## config.mk

```make
export PLATFORM = asap7
export DESIGN_NAME = alu_share_arbiter
export DESIGN_NICKNAME = d
export VERILOG_FILES = /design/src/rtl/alu_share_arbiter.sv
export SDC_FILE = /design/constraint.sdc
export NUM_CORES = 1
export LEC_CHECK = 0
export ABC_AREA = 1
export BUFFER_PORTS_ARGS = -buffer_cell BUFx2_ASAP7_75t_R
export CORE_AREA = 1 1 19.4 19.6
export CORNER = BC
export DETAILED_ROUTE_END_ITERATION = 10
export DIE_AREA = 0 0 20.4 20.6
export PLACE_DENSITY = 0.5
export SLEW_MARGIN = 30
export SYNTH_ARGS = -nofsm -noshare
export SYNTH_HDL_FRONTEND = slang
export SYNTH_SLANG_ARGS = --single-unit
```

## constraint.sdc

```tcl
# times in ps, capacitances in fF
create_clock -name clk -period 200 [get_ports clk]
set_clock_uncertainty 10 [all_clocks]
set_input_delay 20 -clock clk [delete_from_list [all_inputs] [get_ports clk]]
set_output_delay 20 -clock clk [all_outputs]
set_load 3 [all_outputs]
```

## src/rtl/alu_share_arbiter.sv

```systemverilog
// alu_share_arbiter
//   Shares one combinational ALU between two requesters. Operations are
//   accepted over valid/ready, granted round-robin, registered into the ALU
//   inputs for one cycle, and the captured result is returned on a single
//   response channel tagged with the owning requester.
//
//   Handshake rule (all channels): a transfer happens on a rising clock edge
//   where valid and ready are both high; a producer holds its payload stable
//   while valid=1 and ready=0.
//
//   Optional feature: define ALU_ARB_STATS_EN to add the per-requester
//   saturating grant counters gnt_cnt0/gnt_cnt1.
//
//   fsm_state exposes the sequencer state (0 IDLE, 1 EXEC, 2 RESP) for
//   observation only.

module alu_share_arbiter #(
    parameter int WIDTH  = 32,
    parameter int CTRL_W = 3,
    parameter int CNT_W  = 16
) (
    input  logic              clk,
    input  logic              rst_n,

    input  logic              req0_valid,
    output logic              req0_ready,
    input  logic [WIDTH-1:0]  req0_a,
    input  logic [WIDTH-1:0]  req0_b,
    input  logic [CTRL_W-1:0] req0_ctrl,

    input  logic              req1_valid,
    output logic              req1_ready,
    input  logic [WIDTH-1:0]  req1_a,
    input  logic [WIDTH-1:0]  req1_b,
    input  logic [CTRL_W-1:0] req1_ctrl,

    output logic [WIDTH-1:0]  alu_scrA,
    output logic [WIDTH-1:0]  alu_scrB,
    output logic [CTRL_W-1:0] alu_ctrl,
    input  logic [WIDTH-1:0]  alu_result,
    input  logic              alu_zero,

    output logic              rsp_valid,
    input  logic              rsp_ready,
    output logic              rsp_id,
    output logic [WIDTH-1:0]  rsp_result,
    output logic              rsp_zero,

    output logic [1:0]        fsm_state
`ifdef ALU_ARB_STATS_EN
    ,
    output logic [CNT_W-1:0]  gnt_cnt0,
    output logic [CNT_W-1:0]  gnt_cnt1
`endif
);

    typedef enum logic [1:0] {
        IDLE = 2'd0,
        EXEC = 2'd1,
        RESP = 2'd2
    } state_t;

    state_t            state;
    logic              last_grant;
    logic [WIDTH-1:0]  op_a;
    logic [WIDTH-1:0]  op_b;
    logic [CTRL_W-1:0] op_ctrl;
    logic              gnt0;
    logic              gnt1;

    // Round-robin grant, only offered while idle; a tie goes to the
    // requester that did not win last time.
    always_comb begin
        gnt0 = 1'b0;
        gnt1 = 1'b0;
        if (state == IDLE) begin
            if (req0_valid && req1_valid) begin
                if (last_grant) gnt0 = 1'b1;
                else            gnt1 = 1'b1;
            end else if (req0_valid) begin
                gnt0 = 1'b1;
            end else if (req1_valid) begin
                gnt1 = 1'b1;
            end
        end
    end

    assign req0_ready = gnt0;
    assign req1_ready = gnt1;

    // The ALU always sees registered operands, never the live request buses.
    assign alu_scrA  = op_a;
    assign alu_scrB  = op_b;
    assign alu_ctrl  = op_ctrl;
    assign fsm_state = state;

    // Sequencer: accept -> one ALU cycle -> hold response until taken.
    always_ff @(posedge clk or negedge rst_n) begin
        if (!rst_n) begin
            state      <= IDLE;
            last_grant <= 1'b1;
            op_a       <= '0;
            op_b       <= '0;
            op_ctrl    <= '0;
            rsp_valid  <= 1'b0;
            rsp_id     <= 1'b0;
            rsp_result <= '0;
            rsp_zero   <= 1'b0;
        end else begin
            case (state)
                IDLE: begin
                    if (gnt0 || gnt1) begin
                        op_a       <= gnt1 ? req1_a    : req0_a;
                        op_b       <= gnt1 ? req1_b    : req0_b;
                        op_ctrl    <= gnt1 ? req1_ctrl : req0_ctrl;
                        rsp_id     <= gnt1;
                        last_grant <= gnt1;
                        state      <= EXEC;
                    end
                end
                EXEC: begin
                    rsp_result <= alu_result;
                    rsp_zero   <= alu_zero;
                    rsp_valid  <= 1'b1;
                    state      <= RESP;
                end
                RESP: begin
                    if (rsp_ready) begin
                        rsp_valid <= 1'b0;
                        state     <= IDLE;
                    end
                end
                default: begin
                    rsp_valid <= 1'b0;
                    state     <= IDLE;
                end
            endcase
        end
    end

`ifdef ALU_ARB_STATS_EN
    // Per-requester accept counters that stick at all-ones.
    always_ff @(posedge clk or negedge rst_n) begin
        if (!rst_n) begin
            gnt_cnt0 <= '0;
            gnt_cnt1 <= '0;
        end else begin
            if (gnt0 && (gnt_cnt0 != '1)) gnt_cnt0 <= gnt_cnt0 + 1'b1;
            if (gnt1 && (gnt_cnt1 != '1)) gnt_cnt1 <= gnt_cnt1 + 1'b1;
        end
    end
`endif

endmodule
```

After elaboration in Yosys (flattened, before gate mapping)
Index checks and enable logic that the tools add are counted.
Storage, ports and cells
  bits in registers: 105
  input bits: 172
  output and inout bits: 106
  logic and storage cells: 37
Operators by class
  equal/unequal tests: 4
  muxes and demuxes: 17
  bitwise logic cells: 1
  reduce and logical (&&, ||, !) cells: 6
Operators by type and width (count)
  $mux W32: 2
  $mux W1: 10
  $pmux W2 S3: 1
  $reduce_and A2 Y1: 3
  $mux W2: 2
  $mux W3: 1
  $pmux W1 S3: 1
  $eq A2 B1 Y1 const B: 1
  $eq A2 B2 Y1 const B: 1
  $logic_not A2 Y1: 1
  $ne A2 B1 Y1 const B: 1
  $ne A2 B2 Y1 const B: 1
  $logic_and A1 B1 Y1: 1
  $logic_or A1 B1 Y1: 1
  $not A1 Y1: 1

Depth between registers and ports, before layout
Gate-level depths: netlist of run 1.
  depth after elaboration: 7
  mapped depth: 7
  mapped depth without buffers: 5

Least setup slack after synthesis of run 1
OpenSTA, ideal clock, no wires.
  path kind: register -> register
  from: reg last_grant
  to: reg op_a[10] (netlist: alu_scrA[10])
  library setup time: 15.1 ps
  data arrival time: 151.0 ps
  setup slack: 24.0 ps
  cell stages (with the launch flop): 8
  buffers on the path: 2
  period minus slack after synthesis: 176.0 ps
  cell sequence: DFFASRHQNx1 -> NAND2x1 -> INVx1 -> NOR2x1 -> BUFx6f -> BUFx3 -> AOI21x1 -> OAI21x1
Between the ends
  longest elaborated chain between the ends: 5
  elaborated cells on any way between the ends: 9
  those cells by class: mux (7); reduce/logical (2)
Ends and longest elaborated chain
  from (decl): RTL line 64  | logic last_grant;
  from (signal assigned): RTL line 117  | last_grant <= gnt1;
  $mux W1: RTL line 78  | if (last_grant) gnt0 = 1'b1;
  $mux W1: RTL line 77  | if (req0_valid && req1_valid) begin
  $mux W1: RTL line 76  | if (state == IDLE) begin
  $logic_or A1 B1 Y1: RTL line 112  | if (gnt0 || gnt1) begin
  $reduce_and A2 Y1 (no line)
  to (signal assigned): RTL line 113  | op_a <= gnt1 ? req1_a : req0_a;
  to (decl): RTL line 65  | logic [WIDTH-1:0] op_a;
Several ways; a longest one is shown, not always the timed one.
A chain may end at the register's enable or synchronous reset.

Final worst setup path of run 1
  from: reg state[0] (netlist: fsm_state[0])
  to: out req0_ready
Between the ends
  longest elaborated chain between the ends: 2
Ends and longest elaborated chain
  from (decl): RTL line 63  | state_t state;
  from (signal assigned): RTL line 100  | state <= IDLE;
  from (signal assigned): RTL line 118  | state <= EXEC;
  from (signal assigned): RTL line 125  | state <= RESP;
  $logic_not A2 Y1: RTL line 76
  $mux W1: RTL line 76
  to (decl): RTL line 26  | output logic req0_ready,
No other way between the ends.

==> results of run 1 <==
[timing repair]
action                                  CTS  global route
hold buffers                            241           197
cloned                                    2             4
setup buffers                            13             7
hold endpoints to repair                207            76
endpoints found under the setup margin    4            67
pin swaps                                 3             1
gates resized for setup                  20            22
[cell type report]
cell class | count | area (sq um)
multi-input combinational | 349 | 34.8
sequential | 105 | 39.8
tie | 105 | 4.59
tap | 136 | 3.97
clock buffer | 9 | 0.919
clock inverter | 7 | 1.09
timing repair buffer | 763 | 59.1
inverter | 177 | 7.84
fill | 1693 | 185
[placed cells by master (no fill, tap or decap)]
cell type / n
BUFx2: 712
INVx1: 174
DFFASRHQNx1: 105
TIEHIx1: 105
AND3x1: 100
NAND2x1: 70
AOI21x1: 70
OAI21x1: 69
AO21x1: 35
BUFx3: 20
BUFx6f: 18
BUFx4: 11
BUFx12f: 6
INVx5: 4
INVx3: 3
BUFx10: 2
BUFx4f: 2
INVx2: 1
NAND2x2: 1
NAND3x1: 1
NOR2x2: 1
AND2x2: 1
OA21x2: 1
CKINVDCx5p33: 1
CKINVDCx8: 1
BUFx24: 1
[sequential cells by signal, indices dropped and copies added (netlist names)]
name / cells
alu_ctrl: 3
rsp_result: 32
fsm_state: 2
alu_scrB: 32
last_grant: 1
rsp_valid: 1
rsp_id: 1
rsp_zero: 1
alu_scrA: 32
[stage by stage]
step                total power, mW  hold slack, ps  instances  instance area [sq um]
global route                   6.05           0.636       1651                    152
detailed placement             4.87            26.9       1172                    114
global placement               4.87            26.8       1172                    114
floorplan                      4.05           -15.8        782                   91.1
finish                         5.82            3.13       1651                    152
CTS                            5.62           -20.4       1444                    136
[power by group through the flow]
stage	registers [mW]	clock network, mW	logic, mW
after floorplan	1.57	0	2.49
after global placement	1.58	0	3.29
after detailed placement	1.58	0	3.28
after CTS	1.55	0.468	3.60
after global routing	1.56	0.488	4.00
final	1.54	0.456	3.82
[layer usage]
metal  vias up  wire [um]  GRT usage
M5           0        129     0.0270
M1        3648          -          -
M7           -          0          0
M4         124        412     0.0438
M2        4977       1070      0.179
M6           0          0          0
M3         653       1350      0.141
[worst max-delay path: stages, from the launching register on]
cell         delay, ps
DFFASRHQNx1         46
BUFx3               17
NAND3x1             14
NOR2x2              13
BUFx6f              16
BUFx6f              14
[worst max-delay path by stage]
stage | from | to | slack [ps] | cells after the start
after global placement | fsm_state[1]$_DFFE_PN0P_ | rsp_result[27]$_DFFE_PN0P_ | 12 | 4
after global routing | fsm_state[1]$_DFFE_PN0P_ | req1_ready | -13 | 5
after detailed placement | fsm_state[1]$_DFFE_PN0P_ | rsp_result[3]$_DFFE_PN0P_ | 11 | 4
after floorplan | last_grant$_DFFE_PN1P_ | alu_scrA[10]$_DFFE_PN0P_ | 24 | 7
after CTS | fsm_state[0]$_DFFE_PN0P_ | req0_ready | -8 | 5
final | fsm_state[0]$_DFFE_PN0P_ | req0_ready | -4 | 5
[cells by family (layout without fill, tap and decap cells)]
logic type / after synthesis / after routing / share of synthesized area
AOI/OAI and AO/OA: 175 / 175 / 0.224
buffers and inverters: 223 / 956 / 0.138
and+or+nand+nor: 174 / 174 / 0.177
DFF: 105 / 105 / 0.460
other: 1 / 105 / 0.000505
==> impl_metrics.py, run 1 <==
metrics = {
    "critical_path": {
        "cp-end-kind": "output pin",
        "path_class": "reg2out",
        "reg2regPathDepth": 10,
        "cp_max_fo": 4,
        "r2r-start": "fsm_state[1]$_DFFE_PN0P_",
        "worstSetupStartpointType": "register",
        "worstPathArrival_ps": 174,
        "cp.required_ps": 170,
        "rr_endpoint": "alu_scrA[15]$_DFFE_PN0P_",
        "r2r_slack_ps": -3,
    },
    "sta": {
        "hold_viol": 0,
        "fin_crit_sh": 1.02,
        "max_freq_mhz": 4910,
        "setup_viol": 26,
        "timing.slew.headroom": 0.694,
        "fin_setup_tns_ps": -55.3,
        "rsz0062_at_grt": "yes",
        "fin_crit_ps": 204,
        "maxSlewViolCount": 0,
        "timing.final.ws_setup_ps": -3.50,
        "max_slew.worst_pin.slew_ps": 98.0,
    },
    "logic_synthesis": {
        "synth_most_common_cell": "INVx1",
        "syn_area_sq_um": 86.5,
        "synth_top_cells_by_area": "DFFASRHQNx1, AND3x1, AOI21x1",
        "ys.flop_type": "DFFASRHQNx1",
        "yosysUniqueCellTypes": 17,
        "synth_top_area_cell": "DFFASRHQNx1",
        "netlist_instances": 678,
        "ys_seq_elements": 105,
        "yosys_warnings": 1,
        "synth_top_area_frac": 0.460,
        "ys_seq_area_frac": 0.460,
        "synth_common_cells": "INVx1, DFFASRHQNx1, AND3x1",
        "ys_async_sr_fraction": 1.00,
        "synth_area_per_cell_sq_um": 0.128,
    },
    "global_route": {
        "grt_pass1_vias": 8098,
        "grt_usage": 0.0789,
        "grt_pass1_wl_mm": 4.21,
        "grt_max_degree": 68,
        "gr-total-overflow": 0,
    },
    "placement": {
        "dp_hpwl_mm": 1.85,
        "finalWeightedCongestion": 0.558,
        "io_buffers": 277,
        "dp_slack_ps": 11.5,
    },
    "power_and_ir_drop": {
        "sw_frac_of_total": 0.448,
        "p_comb_frac": 0.656,
        "seq_power_share": 0.265,
        "intPower_mw": 3.21,
        "power_density_nw_per_um2": 38200,
        "p_switching_mw": 2.61,
        "clockPowerShare": 0.078,
        "power.leakage_nw": 78.1,
        "ir_worst_vdd_mv": 13.8,
    },
    "clock_network": {
        "cts_root_buf": "BUFx4",
        "cts.sinks": 105,
        "clk_latency_ps": 52,
        "clockBufferDepth": 2,
        "clkTransAtPathRegs_ps": 25,
        "cts_inserted_buffers": 9,
        "cts_tree": "done",
        "cts_max_level": 3,
    },
    "floorplanning": {
        "chipWidth_um": 20.4,
        "pin_count": 278,
        "dieArea_sq_um": 420,
        "die_h_um": 20.6,
        "core_sq_um": 337,
        "start_util": 0.257,
        "fp-row-count": 68,
    },
    "routing": {
        "ant_nets": 0,
        "drt_first_pass_iters": 3,
        "route.detailed.drc": 0,
        "viasPerCell": 5.69,
        "wire_per_inst_um": 1.79,
        "wl_mm": 2.96,
        "vias": 9402,
        "drt_iter0_markers": 116,
    },
    "cells_and_area": {
        "diodes": 0,
        "drive_gt1_frac": 0.519,
        "nNetsFinal": 1682,
        "post-route-util": 0.451,
        "syn_to_final_growth_pct": 75.8,
    },
    "outcome": {
        "violations": "negative setup slack",
        "status": "finished with violations",
    },
    "min_path": {
        "hp-class": "in2reg",
        "hold_depth": 5,
        "min-delay-start": "alu_result[3]",
        "holdPathEnd": "rsp_result[3]$_DFFE_PN0P_",
    },
    "run": {
        "drv_cap": 0,
    },
}
Note: power is estimated with default switching activity, not from simulation.
==> run 2, diff against run 1 <==
CORE_AREA = 1 1 14.9 25.5   (was 1 1 19.4 19.6)
DIE_AREA = 0 0 15.9 26.5   (was 0 0 20.4 20.6)
==> run 2 against run 1 <==
The run still ends with negative setup slack unresolved; sequential power about the same; die area is 0.26% higher; via count shrank 12%; maximum frequency increased by 1.5%; clock-buffer cell count up 4; cell area decreased by 6.6%; non-clock buffer count shrank 155; critical endpoint is now alu_scrA[1]$_DFFE_PN0P_.
==> impl_metrics.py, run 2 (same netlist as run 1, synthesis figures left out) <==
metrics = {
    "outcome": {
        "status": "finished with violations",
        "violations": "negative setup slack",
    },
    "floorplanning": {
        "dieArea_sq_um": 421,
        "start_util": 0.258,
        "fp-row-count": 90,
        "pin_count": 278,
        "die_h_um": 26.5,
        "core_sq_um": 336,
        "chipWidth_um": 15.9,
    },
    "power_and_ir_drop": {
        "power.leakage_nw": 71.0,
        "power_density_nw_per_um2": 41100,
        "ir_worst_vdd_mv": 7.94,
    },
    "global_route": {
        "grt_use_m4": 0.0292,
        "gr-usage-m3": 0.167,
        "grtUsagem2": 0.160,
        "grt_max_degree": 46,
        "gr-total-overflow": 0,
        "grt_usage": 0.0792,
        "busiest_layer": "M3",
        "grt_pass1_vias": 8309,
        "grt_pass1_wl_mm": 4.19,
    },
    "routing": {
        "wl_m4_um": 256,
        "viasPerCell": 5.37,
        "drt_iter0_markers": 131,
        "ant_nets": 0,
        "drt-m2-wl_um": 968,
        "vias": 8266,
        "wire_per_inst_um": 1.77,
        "wl_m3_mm": 1.39,
        "wl_mm": 2.73,
        "drt_first_pass_iters": 4,
        "route.detailed.drc": 0,
    },
    "run": {
        "drv_cap": 0,
    },
    "clock_network": {
        "cts_max_level": 3,
        "clk_latency_ps": 43,
        "cts_tree": "done",
        "cts_inserted_buffers": 9,
        "cts.sinks": 105,
        "clockBufferDepth": 2,
        "clkTransAtPathRegs_ps": 16,
        "cts_root_buf": "BUFx8",
    },
    "sta": {
        "rsz0062_at_grt": "yes",
        "hold_viol": 0,
        "timing.final.ws_setup_ps": -0.462,
        "fin_crit_ps": 200,
        "timing.slew.headroom": 0.764,
        "fin_crit_sh": 1.00,
        "fin_setup_tns_ps": -0.798,
        "max_freq_mhz": 4990,
        "maxSlewViolCount": 0,
        "max_slew.worst_pin.slew_ps": 75.6,
        "setup_viol": 2,
    },
    "cells_and_area": {
        "final_area_sq_um": 142,
        "nNetsFinal": 1527,
        "diodes": 0,
        "nFillCells": 1726,
        "mostFrequentLayoutCell": "BUFx2",
        "mostFrequentLayoutCells": "BUFx2, INVx1, DFFASRHQNx1, TIEHIx1, AND3x1",
        "syn_to_final_growth_pct": 64.3,
        "drive_gt1_frac": 0.465,
    },
    "critical_path": {
        "worstSetupStartpointType": "register",
        "cp.required_ps": 221,
        "r2r_slack_ps": -0.5,
        "path_class": "reg2reg",
        "cp-end-kind": "register",
        "cp_max_fo": 28,
        "worstPathArrival_ps": 221,
    },
    "placement": {
        "dp_slack_ps": 10.3,
        "finalWeightedCongestion": 0.541,
        "io_buffers": 277,
        "place_area_sq_um": 117,
        "dp_hpwl_mm": 1.93,
    },
    "min_path": {
        "hp-class": "in2reg",
    },
}
-- run 2: changes by cell type in the layout (fill, tap and decap cells not counted), sizes merged --
cell     change
INV          -2
BUF        -151
CKINVDC      -2
-- run 2: per-layer routing --
layer / share of wire / vias up
M1: - / 3337
M2: 0.35 / 4363
M3: 0.51 / 452
M4: 0.094 / 114
M5: 0.044 / 0
M6: 0 / 0
M7: 0 / -
-- run 2: critical path, stage by stage, from the launching register on --
cell         delay, ps
DFFASRHQNx1         50
NAND2x2             10
AOI21x1             18
BUFx3               20
BUFx24              20
AOI21x1             12
BUFx2               17
OAI21x1              8
-- run 2: timing repair --
action / 4_1_cts / 5_1_grt
setup buffers: 8 / 2
pin swaps: 3 / 8
gates cloned: 1 / 1
endpoints found under the hold margin: 120 / 34
setup endpoints to repair: 4 / 38
hold buffers: 251 / 34
resized for setup: 15 / 16
-- run 2: final cells by class --
type | count | area (sq um) | share of cell area
Sequential cell | 105 | 39.8 | 0.280
Tap cell | 180 | 5.25 | 0.0369
Timing Repair Buffer | 608 | 47.3 | 0.332
Clock inverter | 3 | 0.277 | 0.00195
Tie cell | 105 | 4.59 | 0.0323
Clock buffer | 13 | 2.13 | 0.0150
Multi-Input combinational cell | 349 | 35.0 | 0.246
Inverter | 177 | 7.87 | 0.0554
-- run 2: path summary, 6_finish.rpt --
check	startpoint	to	cells after the start
setup / recovery	fsm_state[0]$_DFFE_PN0P_	alu_scrA[1]$_DFFE_PN0P_	7
hold / removal	req0_a[31]	alu_scrA[31]$_DFFE_PN0P_	5
setup reg to reg	fsm_state[0]$_DFFE_PN0P_	alu_scrA[1]$_DFFE_PN0P_	7
hold reg to reg	rsp_id$_DFFE_PN0P_	rsp_id$_DFFE_PN0P_	2
max in group asynchronous	rst_n	rsp_valid$_DFFE_PN0P_	5
min in group asynchronous	rst_n	last_grant$_DFFE_PN1P_	4
-- run 2: metrics by stage --
step / utilization / hold slack [ps] / std cells / power, mW
2_1_floorplan: - / -15.8 / 782 / 4.05
3_3_place_gp: 0.348 / 24.6 / 1228 / 4.92
3_5_place_dp: 0.348 / 25.5 / 1228 / 4.92
4_1_cts: 0.413 / -9.91 / 1504 / 5.81
5_1_grt: 0.423 / 0.487 / 1540 / 6.08
6_report: 0.423 / 2.64 / 1540 / 5.84
-- run 2: power by group --
part / internal, mW / switching (mW)
Combinational: 1.57 / 2.15
Clock: 0.283 / 0.285
Sequential: 1.43 / 0.123
==> run 3, diff against run 2 <==
BUFFER_PORTS_ARGS = unset   (was -buffer_cell BUFx2_ASAP7_75t_R)
DONT_BUFFER_PORTS = 1   (was unset)
PLACE_DENSITY = 0.43   (was 0.5)
==> run 3 against run 2 <==
The flow finishes with violations (negative hold slack, negative setup slack); flip-flop and latch count unchanged; die area unchanged; power down 7.5%; non-clock buffer count down 156; utilization down 3.6 points; global-route usage down 0.68 points; critical path depth down 1; highest routed layer is now M7.
==> impl_metrics.py, run 3 (same netlist as run 1, synthesis figures left out) <==
metrics = {
    "global_route": {
        "grt_pass1_wl_mm": 3.73,
        "grt_pass1_vias": 6742,
        "grt_max_degree": 68,
        "gr-total-overflow": 0,
        "grt_usage": 0.0723,
    },
    "power_and_ir_drop": {
        "power.leakage_nw": 64.1,
        "seq_power_share": 0.288,
        "sw_frac_of_total": 0.454,
        "power_density_nw_per_um2": 41500,
        "p_total_mw": 5.40,
        "intPower_mw": 2.95,
        "p_switching_mw": 2.45,
        "clockPowerShare": 0.114,
        "p_comb_frac": 0.598,
        "ir_worst_vdd_mv": 6.79,
    },
    "critical_path": {
        "cp_max_fo": 21,
        "cp-end-kind": "register",
        "cp.required_ps": 221,
        "worstSetupStartpointType": "register",
        "worstPathArrival_ps": 221,
        "path_class": "reg2reg",
        "r2r_slack_ps": -0.9,
    },
    "placement": {
        "io_buffers": 0,
        "finalWeightedCongestion": 0.540,
        "dp_hpwl_mm": 1.73,
    },
    "routing": {
        "route.detailed.drc": 0,
        "vias": 7909,
        "wl_m3_mm": 1.34,
        "viasPerCell": 5.71,
        "drt_first_pass_iters": 4,
        "ant_nets": 0,
        "wire_per_inst_um": 1.96,
        "wl_mm": 2.71,
        "wl_m4_um": 294,
        "drt-m2-wl_um": 925,
        "drt_iter0_markers": 92,
    },
    "cells_and_area": {
        "mostFrequentLayoutCell": "BUFx2",
        "nNetsFinal": 1371,
        "post-route-util": 0.388,
        "diodes": 0,
        "nFillCells": 1585,
        "drive_gt1_frac": 0.394,
        "syn_to_final_growth_pct": 50.5,
        "mostFrequentLayoutCells": "BUFx2, INVx1, DFFASRHQNx1, TIEHIx1, AND3x1",
    },
    "floorplanning": {
        "fp-row-count": 90,
        "die_h_um": 26.5,
        "pin_count": 278,
        "chipWidth_um": 15.9,
        "core_sq_um": 336,
        "start_util": 0.258,
        "dieArea_sq_um": 421,
    },
    "clock_network": {
        "cts_root_buf": "BUFx8",
        "clk_latency_ps": 43,
        "cts_max_level": 3,
        "cts_inserted_buffers": 9,
        "cts_tree": "done",
        "clockBufferDepth": 2,
        "cts.sinks": 105,
        "clkTransAtPathRegs_ps": 15,
    },
    "sta": {
        "timing.slew.headroom": 0.399,
        "timing.final.ws_setup_ps": -0.852,
        "rsz0062_at_grt": "yes",
        "maxSlewViolCount": 0,
        "fin_setup_tns_ps": -0.852,
        "hold_ws_ps": -17.3,
        "hold_viol": 20,
        "fin_crit_ps": 201,
        "setup_viol": 1,
        "max_slew.worst_pin.slew_ps": 192,
        "max_freq_mhz": 4980,
        "fin_crit_sh": 1.00,
    },
    "outcome": {
        "status": "finished with violations",
        "violations": "negative hold slack, negative setup slack",
    },
    "run": {
        "drv_cap": 0,
    },
    "min_path": {
        "hp-class": "in2reg",
    },
}
[run 3: cell types whose count changed in the layout (fill, tap and decap cells not counted), sizes merged]
cell  delta
BUF    -157
INV      +1
[run 3: layout make-up]
| class | instances | area [sq um] | area share |
|---|---|---|---|
| flip-flops and latches | 105 | 39.8 | 0.306 |
| inverters | 177 | 7.77 | 0.0597 |
| clock buffers | 12 | 2.27 | 0.0175 |
| well taps | 180 | 5.25 | 0.0403 |
| multi-input cells | 349 | 34.8 | 0.268 |
| tie cells | 105 | 4.59 | 0.0353 |
| clock inverters | 4 | 0.365 | 0.00280 |
| repair buffers | 452 | 35.3 | 0.271 |
[run 3: per-stage QoR]
step | area, sq um | setup slack, ps | hold WS [ps] | cells
after global placement | 95.1 | 17.0 | 0.952 | 935
after detailed placement | 95.1 | 12.3 | 0.957 | 935
after floorplan | 91.1 | 24.0 | -15.8 | 782
after global routing | 130 | -4.52 | -18.7 | 1384
final | 130 | -0.852 | -17.3 | 1384
after CTS | 112 | 0.335 | -24.3 | 1148
[run 3: what timing repair did]
action / CTS / global route
pin swaps: 3 / 2
gates cloned: 0 / 2
endpoints found under the setup margin: 3 / 35
hold endpoints to repair: 207 / 91
hold buffers: 192 / 232
setup buffers: 5 / 4
[run 3: worst paths after layout]
kind	from	endpoint	cells after the start
worst max-delay path	fsm_state[0]$_DFFE_PN0P_	rsp_result[8]$_DFFE_PN0P_	6
worst min-delay path	req1_b[21]	alu_scrB[21]$_DFFE_PN0P_	3
worst max register to register	fsm_state[0]$_DFFE_PN0P_	rsp_result[8]$_DFFE_PN0P_	6
worst min register to register	alu_scrA[24]$_DFFE_PN0P_	alu_scrA[24]$_DFFE_PN0P_	3
max in group asynchronous	rst_n	alu_scrB[0]$_DFFE_PN0P_	5
min in group asynchronous	rst_n	rsp_result[2]$_DFFE_PN0P_	4
[run 3: critical path: stages, from the launching register on]
cell	delay, ps
DFFASRHQNx1	55
INVx1	31
BUFx6f	24
AND3x1	21
BUFx2	13
AO21x1	11
BUFx2	14
[run 3: routing by layer]
metal	GRT usage	part of all wire	vias up
M1	-	-	3026
M3	0.143	0.50	502
M7	0	0.0030	-
M6	0	0	2
M2	0.143	0.34	4245
M4	0.0360	0.11	132
M5	0.0340	0.050	2
[run 3: power groups by stage]
stage               Clock (mW)  Combinational [mW]  Sequential (mW)
floorplan                    0                2.49             1.57
global placement             0                2.75             1.58
detailed placement           0                2.76             1.58
CTS                      0.638                3.09             1.56
global route             0.657                3.40             1.57
finish                   0.617                3.23             1.55
